$ cat src/rtl/odbiornik_szeregowy.sv
// Serial-to-parallel receiver fed by the upstream shift register's swy output.
// It waits for a start bit, assembles n data bits LSB-first and checks even
// parity. Each word is then presented on a valid/ready handshake.
//
// Ports:
//   zegar            clock, all state changes on posedge
//   reset            asynchronous active-low reset
//   swe              serial data bit
//   swe_wazny        bit strobe; swe is sampled only when 1
//   wyczysc          synchronous clear of przepelnienie
//   dane             received word
//   dane_wazne       dane holds an unconsumed word
//   dane_gotowe      consumer ready; transfer on dane_wazne & dane_gotowe
//   blad_parzystosci parity error of the word on dane
//   przepelnienie    sticky flag: a completed word was dropped
//   zajety           frame in progress
module odbiornik_szeregowy #(
  parameter int unsigned n = 4
) (
  input  logic         zegar,
  input  logic         reset,
  input  logic         swe,
  input  logic         swe_wazny,
  input  logic         wyczysc,
  output logic [n-1:0] dane,
  output logic         dane_wazne,
  input  logic         dane_gotowe,
  output logic         blad_parzystosci,
  output logic         przepelnienie,
  output logic         zajety
);

  localparam int unsigned LicznikW = $clog2(n);

  typedef enum logic [1:0] {
    StBezczynny,
    StDane,
    StParzystosc
  } stan_e;

  stan_e               stan_q, stan_d;
  logic [LicznikW-1:0] licznik_q, licznik_d;
  logic [n-1:0]        rejestr_q, rejestr_d;
  logic [n-1:0]        dane_q, dane_d;
  logic                wazne_q, wazne_d;
  logic                blad_q, blad_d;
  logic                przep_q, przep_d;
  logic                zatwierdz;

  // Frame FSM; everything advances only on strobe cycles.
  always_comb begin
    stan_d    = stan_q;
    licznik_d = licznik_q;
    rejestr_d = rejestr_q;
    zatwierdz = 1'b0;
    if (swe_wazny) begin
      unique case (stan_q)
        StBezczynny: begin
          if (swe) begin
            stan_d    = StDane;
            licznik_d = '0;
          end
        end
        StDane: begin
          rejestr_d = {swe, rejestr_q[n-1:1]};
          licznik_d = licznik_q + LicznikW'(1);
          if (licznik_q == LicznikW'(n - 1)) begin
            stan_d = StParzystosc;
          end
        end
        StParzystosc: begin
          zatwierdz = 1'b1;
          stan_d    = StBezczynny;
        end
        default: stan_d = StBezczynny;
      endcase
    end
  end

  // Output register and handshake. A commit lands if the slot is empty or is
  // being consumed this very cycle; otherwise the new word is dropped.
  always_comb begin
    dane_d  = dane_q;
    wazne_d = wazne_q;
    blad_d  = blad_q;
    przep_d = wyczysc ? 1'b0 : przep_q;
    if (wazne_q && dane_gotowe) begin
      wazne_d = 1'b0;
    end
    if (zatwierdz) begin
      if (!wazne_q || dane_gotowe) begin
        dane_d  = rejestr_q;
        blad_d  = ^rejestr_q ^ swe;
        wazne_d = 1'b1;
      end else begin
        przep_d = 1'b1;  // set wins over a same-cycle clear
      end
    end
  end

  always_ff @(posedge zegar or negedge reset) begin
    if (!reset) begin
      stan_q    <= StBezczynny;
      licznik_q <= '0;
      rejestr_q <= '0;
      dane_q    <= '0;
      wazne_q   <= 1'b0;
      blad_q    <= 1'b0;
      przep_q   <= 1'b0;
    end else begin
      stan_q    <= stan_d;
      licznik_q <= licznik_d;
      rejestr_q <= rejestr_d;
      dane_q    <= dane_d;
      wazne_q   <= wazne_d;
      blad_q    <= blad_d;
      przep_q   <= przep_d;
    end
  end

  assign dane             = dane_q;
  assign dane_wazne       = wazne_q;
  assign blad_parzystosci = blad_q;
  assign przepelnienie    = przep_q;
  assign zajety           = (stan_q != StBezczynny);

endmodule

$ cat config.mk
export PLATFORM = ihp-sg13g2
export DESIGN_NAME = odbiornik_szeregowy
export DESIGN_NICKNAME = d
export VERILOG_FILES = /design/src/rtl/odbiornik_szeregowy.sv
export SDC_FILE = /design/constraint.sdc
export NUM_CORES = 1
export LEC_CHECK = 0
export BUFFER_PORTS_ARGS = -buffer_cell sg13g2_buf_4
export CAP_MARGIN = 20
export CORE_AREA = 18 18 81 84
export CTS_BUF_LIST = sg13g2_buf_8
export DETAILED_ROUTE_END_ITERATION = 6
export DIE_AREA = 0 0 99 102
export PLACE_DENSITY = 0.54
export SYNTH_ARGS = -nofsm -noshare
export SYNTH_HDL_FRONTEND = slang
export SYNTH_SLANG_ARGS = --single-unit
export TNS_END_PERCENT = 100
$ cat constraint.sdc
create_clock -name zegar -period 0.8 [get_ports zegar]
set_input_delay 0.04 -clock zegar [delete_from_list [all_inputs] [get_ports zegar]]
set_output_delay 0.04 -clock zegar [all_outputs]
set_load 0.005 [all_outputs]
== Yosys cells after proc, flatten, opt, wreduce, memory -nomap -nowiden ==
Index checks and enable logic that the tools add are counted.

* Flip-flop bits (word level): 15
* Output and inout bits: 8
* Word-level logic and storage cells: 38

* Add/sub/neg operators: 1
* Equality and inequality tests: 5
* Mux-type cells: 13
* Bitwise operators: 1
* Reductions and logical operators: 11

{| class="wikitable"
|+ Operator list
! kind !! count
|-
| 1-bit 2-to-1 mux || 8
|-
| 2-bit case mux with 2 select lines || 2
|-
| 2-bit 2-to-1 mux || 3
|-
| 3-bit AND reduction || 2
|-
| 2-bit equality test, second input constant || 2
|-
| 2-bit != test, second input constant || 2
|-
| 2-bit AND reduction || 2
|-
| 2-bit nonzero test || 2
|-
| 4-bit parity || 1
|-
| 2-bit by 1-bit adder with 2-bit output, second input constant || 1
|-
| 2-bit by 1-bit equality test with 1-bit output, second input constant || 1
|-
| 2-bit logical NOT || 1
|-
| 1-bit logical AND || 1
|-
| 1-bit logical NOT || 1
|-
| 1-bit logical OR || 1
|-
| 1-bit XOR || 1
|}

== Longest topological paths before layout ==
Gate-level depths: netlist of the first run.

* Depth in word-level cells: 4
* Gate-level depth with buffers: 4

== Least setup slack after synthesis of the first run ==
Ideal clock, no wire load.

* Path type: flip-flop to flip-flop
* Start point: register stan_q[0]
* End point: register dane_q[2], in the netlist dane[2]
* Setup time: 122 ps
* Data arrival time: 688 ps
* Data required time: 678 ps
* Setup slack: -10 ps
* Stages on the path, launching flop included: 4
* Clock period less this slack: 810 ps
* Cells stage by stage: dfrbpq_1 -> nand3b_1 -> nor2b_2 -> mux2_1

* Longest elaborated chain between the ends: 4

{| class="wikitable"
|+ RTL lines
! what !! line !! RTL
|-
| start: declaration || 41 || <nowiki>stan_e stan_q, stan_d;</nowiki>
|-
| start signal: assignment || 103 || <nowiki>stan_q <= StBezczynny;</nowiki>
|-
| start signal: assignment || 111 || <nowiki>stan_q <= stan_d;</nowiki>
|-
| 2-bit equality test || 57 || <nowiki>unique case (stan_q)</nowiki>
|-
| 1-bit 2-to-1 mux || 57 ||
|-
| 1-bit 2-to-1 mux || 56 || <nowiki>if (swe_wazny) begin</nowiki>
|-
| 2-bit AND reduction (no line) || -- ||
|-
| end signal: assignment || 114 || <nowiki>dane_q <= dane_d;</nowiki>
|-
| end: declaration || 44 || <nowiki>logic [n-1:0] dane_q, dane_d;</nowiki>
|}

No other way between the ends.
A chain may end at the register's enable or synchronous reset.

== Worst setup path after layout of the first run ==
* Start point: register stan_q[1]
* End point: register dane_q[3], in the netlist dane[3]

Same word-level chain as after synthesis.

==> results of run 1 <==
-- through the flow --
step                      power [mW]  utilization [%]  instances
after floorplan                 2.01                -         53
after global placement          2.33             35.7         73
after detailed placement        2.34             35.7         73
after CTS                       3.04             39.0         81
after global routing            3.18             39.1         81
final                           3.02             39.1         81
-- flip-flops by register name (all words and copies together) (netlist names) --
register,flops
dane,4
rejestr_q,4
licznik_q,2
stan_q,2
blad_parzystosci,1
dane_wazne,1
przepelnienie,1
-- report_power, final --
part / total [mW] / switching (mW) / internal (mW)
clock network: 0.687 / 0.217 / 0.470
registers: 1.59 / 0.139 / 1.45
logic: 0.743 / 0.261 / 0.481
total: 3.02 / 0.618 / 2.40
-- per-layer routing --
layer	wire, um	part of all wire (%)	vias to the layer above
Metal1	-	-	247
Metal2	1010	56	177
Metal4	0	0	0
Metal5	0	0	-
Metal3	792	44	0
-- kinds of logic (layout without fill, tap and decap cells) --
family | after synthesis | in the layout | share of synthesized area (%)
buf+inv | 2 | 30 | 0.917
mux | 9 | 9 | 13.8
simple gates | 14 | 14 | 11.2
xor+xnor | 4 | 4 | 4.89
flops | 15 | 15 | 61.9
compound gates | 9 | 9 | 7.34
-- layout make-up --
cell class	instances	area share, %
clock buffers	5	7.52
multi-input cells	36	28.1
clock inverters	3	1.04
flip-flops and latches	15	47.1
repair buffers	20	15.5
inverters	2	0.694
-- cells in the mapped netlist (all sizes together) --
cell     n
dfrbpq  15
mux2     9
nand2    6
o21ai    6
nor2b    4
xnor2    4
inv      2
nand2b   2
a21o     1
a21oi    1
a22oi    1
nand3b   1
or2      1
-- worst reg2reg max path: stages, from the launching register on --
cell      delay, ps
dfrbpq_2        190
nand3b_1        120
nor2b_2         140
mux2_1          190
-- worst max path at each step --
stage	startpoint	endpoint	slack, ps	cells past startpoint
finish	stan_q[1]	dane[3]	40	3
global route	stan_q[1]	dane[2]	-20	3
CTS	stan_q[1]	dane[3]	10	3
detailed placement	stan_q[1]	dane[3]	20	3
global placement	stan_q[1]	dane[0]	40	3
floorplan	stan_q[0]	dane[2]	10	3
==> results.py, run 1 <==
metrics = {
    "timing": {
        "setup-violations-final": 0,
        "max_freq_ghz": 1.32,
        "drv_fanout": 0,
        "tns_ps": 0,
        "skew_ps": 2.13,
        "min_period_ps": 759,
        "slew_headroom_pct": 94.3,
        "worst_slew_pin_slew_ps": 142,
        "rsz0062_at_grt": "yes",
        "final.period_utilization_pct": 94.9,
        "hold_viol_final": 0,
        "worst_slack_ps": 40.6,
        "drv_slew": 0,
        "holdWs_ps": 96.2,
    },
    "clock_tree": {
        "clock-sinks": 15,
        "htreeDepth": 2,
        "cts_resized": 0,
        "post-cts-setup-buffers": 0,
        "cts_made_buffers": 5,
        "cts_root_buf": "buf_8",
        "clock_latency_ps": 140,
        "postCtsHoldBufs": 0,
        "cts.clk_slew.worst_paths_ps": 20,
        "clk_path_buf_depth": 2,
        "cts_tree": "built",
    },
    "power": {
        "leakagePower_nw": 162,
        "peakVddDrop_mv": 8.03,
        "cellPowerDensity_nw_per_um2": 1920,
    },
    "floorplanning": {
        "die_h_um": 102,
        "rows": 17,
        "ios": 14,
        "coreArea_um2": 4010,
        "die_w_um": 99,
        "start_util_pct": 29.6,
        "die_area_um2": 10100,
        "taps": 0,
    },
    "route": {
        "drc": 0,
        "viasPerCell": 5.23,
        "num_vias": 424,
        "drtIter0Drc": 12,
        "final_antenna_net_count": 0,
        "dr.pass1.iters": 3,
        "drt-total-wl_um": 1800,
        "routedWlPerCell_um": 22.2,
    },
    "worst_setup_path": {
        "crit_type": "reg2reg",
        "cp-start-kind": "flop",
        "cp_max_fo": 5,
        "critPathArrivalTime_ps": 780,
        "r2r_setup_slack_ps": 40,
        "crit_chain": "nand3b_1, nor2b_2, mux2_1",
        "worstSetupEndpointType": "flop",
        "max_stage_delay_ps": 190,
        "rr_worst_depth": 3,
        "worst_path_max_delay_cell": "dfrbpq_2",
        "crit_required_ps": 820,
        "r2r_start": "stan_q[1]",
        "rr_endpoint": "dane[3]",
        "cp_top_family": "simple AND/OR/NAND/NOR gates",
        "critPathBufInv": 0,
    },
    "global_routing": {
        "grt_use_metal4_pct": 0,
        "grt_pass1_wl_um": 3000,
        "metal2_usage_pct": 7.19,
        "grt-busiest-layer": "Metal2",
        "grt_pass1_vias": 503,
        "grt_overflow_total": 0,
        "grt_max_degree": 9,
        "antenna_found_initial": 0,
        "use_metal3_pct": 4.76,
        "grt_use_total_pct": 2.93,
    },
    "final_layout": {
        "layout_common_cells": "13 x dfrbpq_1, 13 x buf_4, 9 x mux2_1, 6 x o21ai_1",
        "antenna_cells": 0,
        "final-seq-area_um2": 738,
        "fillers": 257,
        "drive_above_1_share_pct": 32.1,
        "multi_input_area_um2": 441,
        "postLayoutCellArea_um2": 1570,
        "area_growth_pct": 32.1,
        "layout.nets": 86,
    },
    "yosys": {
        "syn_area_um2": 1190,
        "synthCells": 53,
        "synth_nets": 59,
        "yosysTopAreaCellShare_pct": 61.9,
        "avgSynthCellArea_um2": 22.4,
        "synth-seq-cells": 15,
        "yosys.cell_types.count": 15,
        "synth_area_leaders": "dfrbpq_1 62%, mux2_1 14%, xnor2_1 4.9%, o21ai_1 4.6%, nand2_1 3.1%",
        "yosys.area.top_type": "dfrbpq_1",
        "yosysWarnings": 1,
        "seq_area_frac_synth_pct": 61.9,
    },
    "placement": {
        "gp_congestion": 0.436,
        "dpl.hpwl_um": 1380,
        "io_buffer_count": 13,
        "post_dp_cell_area_um2": 1430,
        "post-place-ws_ps": 18.6,
    },
    "outcome": {
        "status": "completed",
    },
    "worst_hold_path": {
        "hold_path.startpoint": "swe",
        "hp-class": "in2reg",
        "holdPathStages": 3,
        "worstHoldEndpoint": "stan_q[0]",
    },
    "run": {
        "maxCapViolCount": 0,
    },
}
No activity file was read; power rests on OpenSTA's default activity.
==> run 2, diff against run 1 <==
--- a/config.mk
+++ b/config.mk
@@ -11,7 +11,6 @@
 export CTS_BUF_LIST = sg13g2_buf_8
 export DETAILED_ROUTE_END_ITERATION = 6
 export DIE_AREA = 0 0 99 102
-export PLACE_DENSITY = 0.54
 export SYNTH_ARGS = -nofsm -noshare
 export SYNTH_HDL_FRONTEND = slang
 export SYNTH_SLANG_ARGS = --single-unit
==> run 2 against run 1 <==
Effect of this change:
- fmax down 0.85%
- register-to-register slack about the same
- global-route usage grew 0.11 points
- final area fell by 0.46%
==> results.py, run 2 (synthesized netlist as in run 1, its figures left out) <==
metrics = {
    "worst_hold_path": {
        "holdPathStages": 3,
        "worstHoldEndpoint": "stan_q[0]",
        "hold_path.startpoint": "swe",
        "hp-class": "in2reg",
    },
    "global_routing": {
        "use_metal3_pct": 5.13,
        "grt-busiest-layer": "Metal2",
        "antenna_found_initial": 0,
        "grt_pass1_vias": 507,
        "grt_overflow_total": 0,
        "grt_max_degree": 9,
        "grt_use_metal4_pct": 0,
        "grt_use_total_pct": 3.05,
        "metal2_usage_pct": 7.24,
        "grt_pass1_wl_um": 3180,
    },
    "clock_tree": {
        "cts_made_buffers": 5,
        "cts_resized": 0,
        "clk_path_buf_depth": 2,
        "cts_root_buf": "buf_8",
        "postCtsHoldBufs": 0,
        "post-cts-setup-buffers": 0,
        "clock_latency_ps": 140,
        "cts.clk_slew.worst_paths_ps": 20,
        "htreeDepth": 2,
        "clock-sinks": 15,
        "cts_tree": "built",
    },
    "worst_setup_path": {
        "cp_max_fo": 5,
        "cp-start-kind": "flop",
        "crit_required_ps": 820,
        "r2r_setup_slack_ps": 30,
        "rr_endpoint": "dane[0]",
        "r2r_start": "stan_q[0]",
        "critPathArrivalTime_ps": 780,
        "worstSetupEndpointType": "flop",
        "rr_worst_depth": 3,
        "crit_type": "reg2reg",
    },
    "placement": {
        "io_buffer_count": 13,
        "post-place-ws_ps": 23.5,
        "gp_congestion": 0.436,
        "dpl.hpwl_um": 1410,
        "post_dp_cell_area_um2": 1420,
        "place_inst": 72,
    },
    "timing": {
        "rsz0062_at_grt": "yes",
        "slew_headroom_pct": 94.0,
        "worst_slew_pin_slew_ps": 151,
        "min_period_ps": 766,
        "setup-violations-final": 0,
        "worst_slack_ps": 34.1,
        "hold_viol_final": 0,
        "max_freq_ghz": 1.31,
        "skew_ps": 2.28,
        "drv_fanout": 0,
        "final.period_utilization_pct": 95.7,
        "drv_slew": 0,
    },
    "final_layout": {
        "drive_above_1_share_pct": 32.5,
        "post-route-util_pct": 38.9,
        "layout.nets": 85,
        "area_growth_pct": 31.5,
        "postLayoutCellArea_um2": 1560,
        "layout_common_cells": "13 x dfrbpq_1, 13 x buf_4, 9 x mux2_1, 6 x o21ai_1",
        "antenna_cells": 0,
        "final_cells": 80,
    },
    "floorplanning": {
        "taps": 0,
        "coreArea_um2": 4010,
        "die_area_um2": 10100,
        "die_h_um": 102,
        "start_util_pct": 29.6,
        "die_w_um": 99,
        "rows": 17,
        "ios": 14,
    },
    "outcome": {
        "status": "completed",
    },
    "route": {
        "drt-total-wl_um": 1810,
        "final_antenna_net_count": 0,
        "routedWlPerCell_um": 22.7,
        "drc": 0,
        "dr.pass1.iters": 3,
        "num_vias": 429,
        "drtIter0Drc": 13,
        "viasPerCell": 5.36,
    },
    "power": {
        "leakagePower_nw": 164,
        "power_mw": 3.03,
        "peakVddDrop_mv": 15.3,
        "cellPowerDensity_nw_per_um2": 1940,
    },
    "run": {
        "maxCapViolCount": 0,
    },
}
## run 2: cell types whose count changed in the layout (fill, tap and decap cells not counted)
cell / delta
buf_1: -1
## run 2: metrics by stage
stage | hold WS [ps] | TNS, ps
floorplan | 137 | 0
global route | 91.2 | -98.9
detailed placement | 237 | 0
finish | 93.3 | 0
CTS | 89.3 | 0
global placement | 230 | 0
## run 2: critical path, cell delays in order (launching register included)
cell and delay, ps:
dfrbpq_2 180, nand3b_1 130, nor2b_2 150, mux2_1 190
## run 2: cell type report
class                           instances  area, um2
Clock inverter                          3       16.3
Multi-Input combinational cell         36        441
Fill cell                             249       2450
Clock buffer                            5        118
Timing Repair Buffer                   19        236
Inverter                                2       10.9
Sequential cell                        15        738
## run 2: per-layer routing
layer   up-vias  routed length [um]  share of wire [%]
Metal1      246                   -                  -
Metal2      183                 993                 55
Metal3        0                 818                 45
Metal4        0                   0                  0
Metal5        -                   0                  0
## run 2: power breakdown
part           switching [mW]  internal, mW
Clock                   0.224         0.470
Combinational           0.267         0.479
Sequential              0.138          1.45
Total                   0.629          2.40
## run 2: worst max path at each step
stage | startpoint | endpoint | slack (ps) | depth (start not counted)
global route | stan_q[1] | dane[0] | -20 | 3
detailed placement | stan_q[1] | dane[3] | 20 | 3
CTS | stan_q[1] | dane[0] | 10 | 3
global placement | stan_q[1] | dane[3] | 50 | 3
finish | stan_q[0] | dane[0] | 30 | 3
floorplan | stan_q[0] | dane[2] | 10 | 3
